### src/rtl/branch_predict_if.sv
// Fetch/EX-side signal bundle for the branch predictor: lookup request/response
// plus the training port driven from EX.
interface branch_predict_if #(
    parameter int DATA_WITDH = 32
);
    logic [DATA_WITDH-1:0] if_pc;
    logic                  pred_taken;
    logic [DATA_WITDH-1:0] pred_target;
    logic                  ex_upd_en;
    logic [DATA_WITDH-1:0] ex_upd_pc;
    logic                  ex_upd_taken;
    logic                  ex_upd_jalx;
    logic [DATA_WITDH-1:0] ex_upd_target;
    logic                  ex_upd_pred;
    logic                  bp_clear;

    modport master (
        output if_pc, ex_upd_en, ex_upd_pc, ex_upd_taken, ex_upd_jalx,
               ex_upd_target, ex_upd_pred, bp_clear,
        input  pred_taken, pred_target
    );

    modport slave (
        input  if_pc, ex_upd_en, ex_upd_pc, ex_upd_taken, ex_upd_jalx,
               ex_upd_target, ex_upd_pred, bp_clear,
        output pred_taken, pred_target
    );
endinterface

### src/rtl/branch_predict.sv
// Direct-mapped 2-bit-counter branch predictor with targets; combinational lookup,
// trained by EX. Define BRANCH_PREDICT_STATS_EN to add lookup/mispredict counters.
module branch_predict #(
    parameter int DATA_WITDH = 32,
    parameter int ENTRIES    = 16,
    parameter int IDX_W      = $clog2(ENTRIES)
) (
    input  logic                clk,
    input  logic                rst_n,
    branch_predict_if.slave     bp
`ifdef BRANCH_PREDICT_STATS_EN
    ,
    output logic [31:0]         lookup_cnt,
    output logic [31:0]         mispredict_cnt
`endif
);
    localparam int TAG_W = DATA_WITDH - IDX_W - 2;

    logic [ENTRIES-1:0]                 valid_q;
    logic [ENTRIES-1:0][TAG_W-1:0]      tag_q;
    logic [ENTRIES-1:0][DATA_WITDH-1:0] tgt_q;
    logic [ENTRIES-1:0][1:0]            ctr_q;

    // Lookup: pure read of registered state, no bypass from a same-cycle update.
    logic [IDX_W-1:0] l_idx;
    logic             l_hit;

    assign l_idx          = bp.if_pc[IDX_W+1:2];
    assign l_hit          = valid_q[l_idx] && (tag_q[l_idx] == bp.if_pc[DATA_WITDH-1:IDX_W+2]);
    assign bp.pred_taken  = l_hit && ctr_q[l_idx][1];
    assign bp.pred_target = bp.pred_taken ? tgt_q[l_idx] : bp.if_pc + DATA_WITDH'(4);

    logic [IDX_W-1:0]      u_idx;
    logic [TAG_W-1:0]      u_tag;
    logic                  u_hit;
    logic                  wr_en;
    logic                  alloc;
    logic [1:0]            ctr_d;
    logic [DATA_WITDH-1:0] tgt_d;

    assign u_idx = bp.ex_upd_pc[IDX_W+1:2];
    assign u_tag = bp.ex_upd_pc[DATA_WITDH-1:IDX_W+2];
    assign u_hit = valid_q[u_idx] && (tag_q[u_idx] == u_tag);

    always_comb begin
        wr_en = 1'b0;
        alloc = 1'b0;
        ctr_d = ctr_q[u_idx];
        tgt_d = tgt_q[u_idx];
        if (bp.ex_upd_en) begin
            if (u_hit) begin
                wr_en = 1'b1;
                if (bp.ex_upd_jalx) begin
                    ctr_d = 2'd3;
                    tgt_d = bp.ex_upd_target;
                end else if (bp.ex_upd_taken) begin
                    ctr_d = (ctr_q[u_idx] == 2'd3) ? 2'd3 : ctr_q[u_idx] + 2'd1;
                    tgt_d = bp.ex_upd_target;
                end else begin
                    ctr_d = (ctr_q[u_idx] == 2'd0) ? 2'd0 : ctr_q[u_idx] - 2'd1;
                end
            end else if (bp.ex_upd_taken || bp.ex_upd_jalx) begin
                // Not-taken misses never allocate, so cold branches stay out of the table.
                wr_en = 1'b1;
                alloc = 1'b1;
                ctr_d = bp.ex_upd_jalx ? 2'd3 : 2'd2;
                tgt_d = bp.ex_upd_target;
            end
        end
    end

    always_ff @(posedge clk or negedge rst_n) begin
        if (!rst_n) begin
            for (int i = 0; i < ENTRIES; i++) begin
                valid_q[i] <= 1'b0;
                tag_q[i]   <= '0;
                tgt_q[i]   <= '0;
                ctr_q[i]   <= 2'd1;
            end
        end else if (bp.bp_clear) begin
            for (int i = 0; i < ENTRIES; i++) begin
                valid_q[i] <= 1'b0;
                ctr_q[i]   <= 2'd1;
            end
        end else if (wr_en) begin
            ctr_q[u_idx] <= ctr_d;
            tgt_q[u_idx] <= tgt_d;
            if (alloc) begin
                valid_q[u_idx] <= 1'b1;
                tag_q[u_idx]   <= u_tag;
            end
        end
    end

`ifdef BRANCH_PREDICT_STATS_EN
    logic [31:0] lookup_cnt_q;
    logic [31:0] mispredict_cnt_q;

    always_ff @(posedge clk or negedge rst_n) begin
        if (!rst_n) begin
            lookup_cnt_q     <= '0;
            mispredict_cnt_q <= '0;
        end else begin
            lookup_cnt_q <= lookup_cnt_q + 32'd1;
            if (bp.ex_upd_en && (bp.ex_upd_pred != (bp.ex_upd_taken || bp.ex_upd_jalx)))
                mispredict_cnt_q <= mispredict_cnt_q + 32'd1;
        end
    end

    assign lookup_cnt     = lookup_cnt_q;
    assign mispredict_cnt = mispredict_cnt_q;
`endif
endmodule

### src/flat_wrapper.sv
// flat-port wrapper written by rule: the top's interface ports become plain ports
module branch_predict_flat 
#(
    parameter int DATA_WITDH = 32,
    parameter int ENTRIES    = 16,
    parameter int IDX_W      = $clog2(ENTRIES)
)
  (clk, rst_n, bp_if_pc, bp_ex_upd_en, bp_ex_upd_pc, bp_ex_upd_taken, bp_ex_upd_jalx, bp_ex_upd_target, bp_ex_upd_pred, bp_bp_clear, bp_pred_taken, bp_pred_target);
  branch_predict_if #(.DATA_WITDH(DATA_WITDH)) bp_i ();
  input  logic clk;
  input  logic rst_n;
  input wire logic [$bits(bp_i.if_pc)-1:0] bp_if_pc;
  input wire logic [$bits(bp_i.ex_upd_en)-1:0] bp_ex_upd_en;
  input wire logic [$bits(bp_i.ex_upd_pc)-1:0] bp_ex_upd_pc;
  input wire logic [$bits(bp_i.ex_upd_taken)-1:0] bp_ex_upd_taken;
  input wire logic [$bits(bp_i.ex_upd_jalx)-1:0] bp_ex_upd_jalx;
  input wire logic [$bits(bp_i.ex_upd_target)-1:0] bp_ex_upd_target;
  input wire logic [$bits(bp_i.ex_upd_pred)-1:0] bp_ex_upd_pred;
  input wire logic [$bits(bp_i.bp_clear)-1:0] bp_bp_clear;
  output wire logic [$bits(bp_i.pred_taken)-1:0] bp_pred_taken;
  output wire logic [$bits(bp_i.pred_target)-1:0] bp_pred_target;
  assign bp_i.if_pc = bp_if_pc;
  assign bp_i.ex_upd_en = bp_ex_upd_en;
  assign bp_i.ex_upd_pc = bp_ex_upd_pc;
  assign bp_i.ex_upd_taken = bp_ex_upd_taken;
  assign bp_i.ex_upd_jalx = bp_ex_upd_jalx;
  assign bp_i.ex_upd_target = bp_ex_upd_target;
  assign bp_i.ex_upd_pred = bp_ex_upd_pred;
  assign bp_i.bp_clear = bp_bp_clear;
  assign bp_pred_taken = bp_i.pred_taken;
  assign bp_pred_target = bp_i.pred_target;
  branch_predict #(.DATA_WITDH(DATA_WITDH), .ENTRIES(ENTRIES), .IDX_W(IDX_W)) u_core (.clk(clk), .rst_n(rst_n), .bp(bp_i));
endmodule
### config.mk
export PLATFORM = asap7
export DESIGN_NAME = branch_predict_flat
export DESIGN_NICKNAME = d
export VERILOG_FILES = /design/src/rtl/branch_predict_if.sv /design/src/rtl/branch_predict.sv /design/src/flat_wrapper.sv
export SDC_FILE = /design/constraint.sdc
export NUM_CORES = 2
export LEC_CHECK = 0
export CAP_MARGIN = 20
export CORE_MARGIN = 2
export CORE_UTILIZATION = 55
export CORNER = TC
export CTS_CLUSTER_DIAMETER = 8
export DETAILED_ROUTE_END_ITERATION = 6
export DONT_BUFFER_PORTS = 1
export HOLD_SLACK_MARGIN = 3.0
export PLACE_DENSITY_LB_ADDON = 0.15
export SYNTH_ARGS = -nofsm -noshare
export SYNTH_HDL_FRONTEND = slang
export SYNTH_SLANG_ARGS = --single-unit
### constraint.sdc
# times in ps, capacitances in fF
create_clock -name clk -period 570 [get_ports clk]
set_input_delay 85.5 -clock clk [delete_from_list [all_inputs] [get_ports clk]]
set_output_delay 85.5 -clock clk [all_outputs]
set_load 0.5 [all_outputs]
==> results_dict.tcl <==
set metrics [dict create \
    status "finished, violations left" \
    violations "slew limit, setup timing" \
    portBuffers 0 \
    ys_seq_area_share_pct 37.1 \
    comb_power_share_pct 26.9 \
    cts_tree "built" \
    timing.final.crit_share_pct 128 \
    synthAdderAreaFrac_pct 0.0263 \
    register_area_um2 370 \
    drv_slew 204 \
    die_area_um2 2170 \
    place_inst 8636 \
    max_slew_margin_pct -20.6 \
    wl_m3_mm 17.0 \
    synth_top_area_share_pct 37.1 \
    yosysMostFrequentCell "DFFASRHQNx1" \
    hold_class "in2reg" \
    synth_xor_area_share_pct 0.676 \
    placementRows 157 \
    hold_viol 0 \
    wl_m2_mm 9.38 \
    setup_slack_ps -158 \
    grt_pass1_vias 72300 \
    start_kind "input port" \
    grt_overflow_total 0 \
    cp.arrival_ps 642 \
    ys.flop_type "DFFASRHQNx1" \
    ant_nets 0 \
    cts-root-buf "BUFx8" \
    vias 87300 \
    dp_hpwl_mm 20.0 \
    yosys-top-cells-count "DFFASRHQNx1, NAND2x1, OA211x2" \
    core_area_um2 1800 \
    fp.dieW_um 46.6 \
    grt_usage_pct 17.7 \
    clk-insertion-delay-late_ps 123 \
    skew_ps 16.1 \
    die_h_um 46.6 \
    seq_power_share_pct 38.5 \
    start_util_pct 55.3 \
    multi_input_area_um2 534 \
    min_period_ps 728 \
    numCtsBuffers 100 \
    grt_max_degree 248 \
    area_growth_pct 13.4 \
    final_nets 8613 \
    cts_sinks 976 \
    synth-simple-area-share_pct 25.4 \
    drive_above_1_share_pct 25.0 \
    dpl_worst_slack_ps -174 \
    synth_area_leaders "DFFASRHQNx1, OA211x2, NAND2x1" \
    intPower_uw 4620 \
    rsz0062_at_grt "true" \
    endpoint_kind "primary output" \
    ys_types 47 \
    p_leak_uw 0.863 \
    wl_per_cell_um 3.82 \
    htree_levels 3 \
    total_power_uw 7130 \
    grt_first_pass_wirelength_mm 47.0 \
    switching_share_pct 35.2 \
    finalWirelength_mm 34.3 \
    cap_violations 0 \
    crit_fanout 99 \
    antenna_cells 0 \
    cts_buffer_depth 3 \
    boundaryPins 136 \
    routed-wl-m4_mm 6.67 \
    clkPwrFrac_pct 34.6 \
    p_sw_uw 2510 \
    worstPathRequired_ps 485 \
    first_pass_iters 5 \
    cts.clk_slew.worst_paths_ps 16 \
    synth_area_per_cell_um2 0.131 \
    nFillCells 9328 \
    final_cells 8990 \
    synthArstFlopShare_pct 100 \
    syn-cell-area_um2 997 \
    drcViolationCount 0 \
    synth_compound_area_share_pct 27.0 \
    synth-seq-cells 976 \
    worst_pin_slew_ps 386 \
    final-setup-viol-count 1008 \
    drtIter0Drc 2776 \
    crit_type "in2out" \
    synth_comb_area_leader "compound AO/OA/AOI/OAI gates" \
    gp_congestion 0.614 \
    timing.fmax_mhz 1370 \
    syn_inst 7630 \
    power_density_nw_per_um2 6310 \
    ir_drop_uv 3950 \
    yosysWarnings 1 \
    vias_per_cell 9.71 \
    yosysTopAreaCell "DFFASRHQNx1" \
]
-- what timing repair did --
item,4_1_cts,5_1_grt
gates resized for setup,40,102
endpoints found under the hold margin,572,0
hold buffers,53,0
endpoints found under the setup margin,1009,1009
pin swaps,32,32
cloned,10,41
setup buffers,20,34
-- layout by cell type (no fill, tap or decap), types with 206 or more instances in the layout --
cell type / synthesis / routed
OAI21x1: 575 / 575
NOR2x1: 207 / 206
DFFASRHQNx1: 976 / 976
BUFx6f: 9 / 235
AO21x1: 599 / 594
OA211x2: 877 / 877
OR4x1: 596 / 596
OR3x1: 291 / 291
INVx1: 618 / 611
TIEHIx1: 1 / 976
NAND2x1: 879 / 860
BUFx3: 118 / 296
AND4x1: 435 / 433
-- final timing paths --
path / startpoint / cells after the start / slack [ps] / end
worst max-delay path: bp_if_pc[4] / 10 / -158 / bp_pred_target[5]
worst min-delay path: bp_ex_upd_pc[7] / 4 / 16 / u_core.tag_q[287]
worst max register to register: u_core.tag_q[296] / 17 / 10 / u_core.tgt_q[508]
worst min register to register: u_core.tgt_q[495] / 1 / 56 / u_core.tgt_q[495]
max in group asynchronous: rst_n / 4 / 320 / u_core.tgt_q[61]
min in group asynchronous: rst_n / 4 / 25 / u_core.tag_q[388]
-- through the flow --
| stage | hold WS [ps] | area [um2] | utilization, % | TNS, ps |
|---|---|---|---|---|
| 2_1_floorplan | 54.8 | 1040 | - | -9.83 |
| 3_3_place_gp | 56.1 | 1050 | 58.1 | -162663 |
| 3_5_place_dp | 56.4 | 1050 | 58.1 | -152095 |
| 4_1_cts | 3.22 | 1110 | 61.5 | -3185 |
| 5_1_grt | 8.22 | 1130 | 62.8 | -5821 |
| 6_report | 16.5 | 1130 | 62.8 | -33853 |
-- final cells by class --
class / count / area share (%)
multi-input cells: 5143 / 47.3
clock inverters: 68 / 1.38
inverters: 619 / 2.42
clock buffers: 121 / 3.07
flip-flops and latches: 976 / 32.7
repair buffers: 694 / 8.36
tie cells: 976 / 3.78
well taps: 393 / 1.01
-- layer usage --
metal | GRT usage [%] | share of wire, % | vias to the layer above
M7 | 0 | 0 | -
M6 | 0.388 | 0.26 | 0
M5 | 3.91 | 3.4 | 28
M4 | 6.71 | 19 | 790
M3 | 36.8 | 50 | 9749
M2 | 38.7 | 27 | 48500
M1 | - | - | 28300
-- flip-flops by register name, indices dropped and copies added, names as in the netlist --
register / cells
u_core.ctr_q: 32
u_core.tag_q: 416
u_core.tgt_q: 512
u_core.valid_q: 16
-- cells by family after synthesis --
family / after synthesis
compound gates: 2448
xor+xnor: 42
fa+ha+maj: 2
buf+inv: 1510
flops: 976
other cells: 1
simple gates: 2651
-- worst max-delay path: stages --
cell,delay [ps]
BUFx24,32
OA211x2,128
OA21x2,32
OR4x1,36
OR4x1,38
OR5x2,63
BUFx6f,31
BUFx12f,25
AO21x1,30
NAND2x1,23
-- power by group through the flow --
stage | Combinational [uW] | Sequential, uW | Clock, uW
after floorplan | 1530 | 2730 | 0
after global placement | 1750 | 2770 | 0
after detailed placement | 1770 | 2780 | 0
after CTS | 1820 | 2740 | 2450
after global routing | 1980 | 2760 | 2530
final | 1920 | 2740 | 2470
Note: power is estimated with default switching activity, not from simulation.
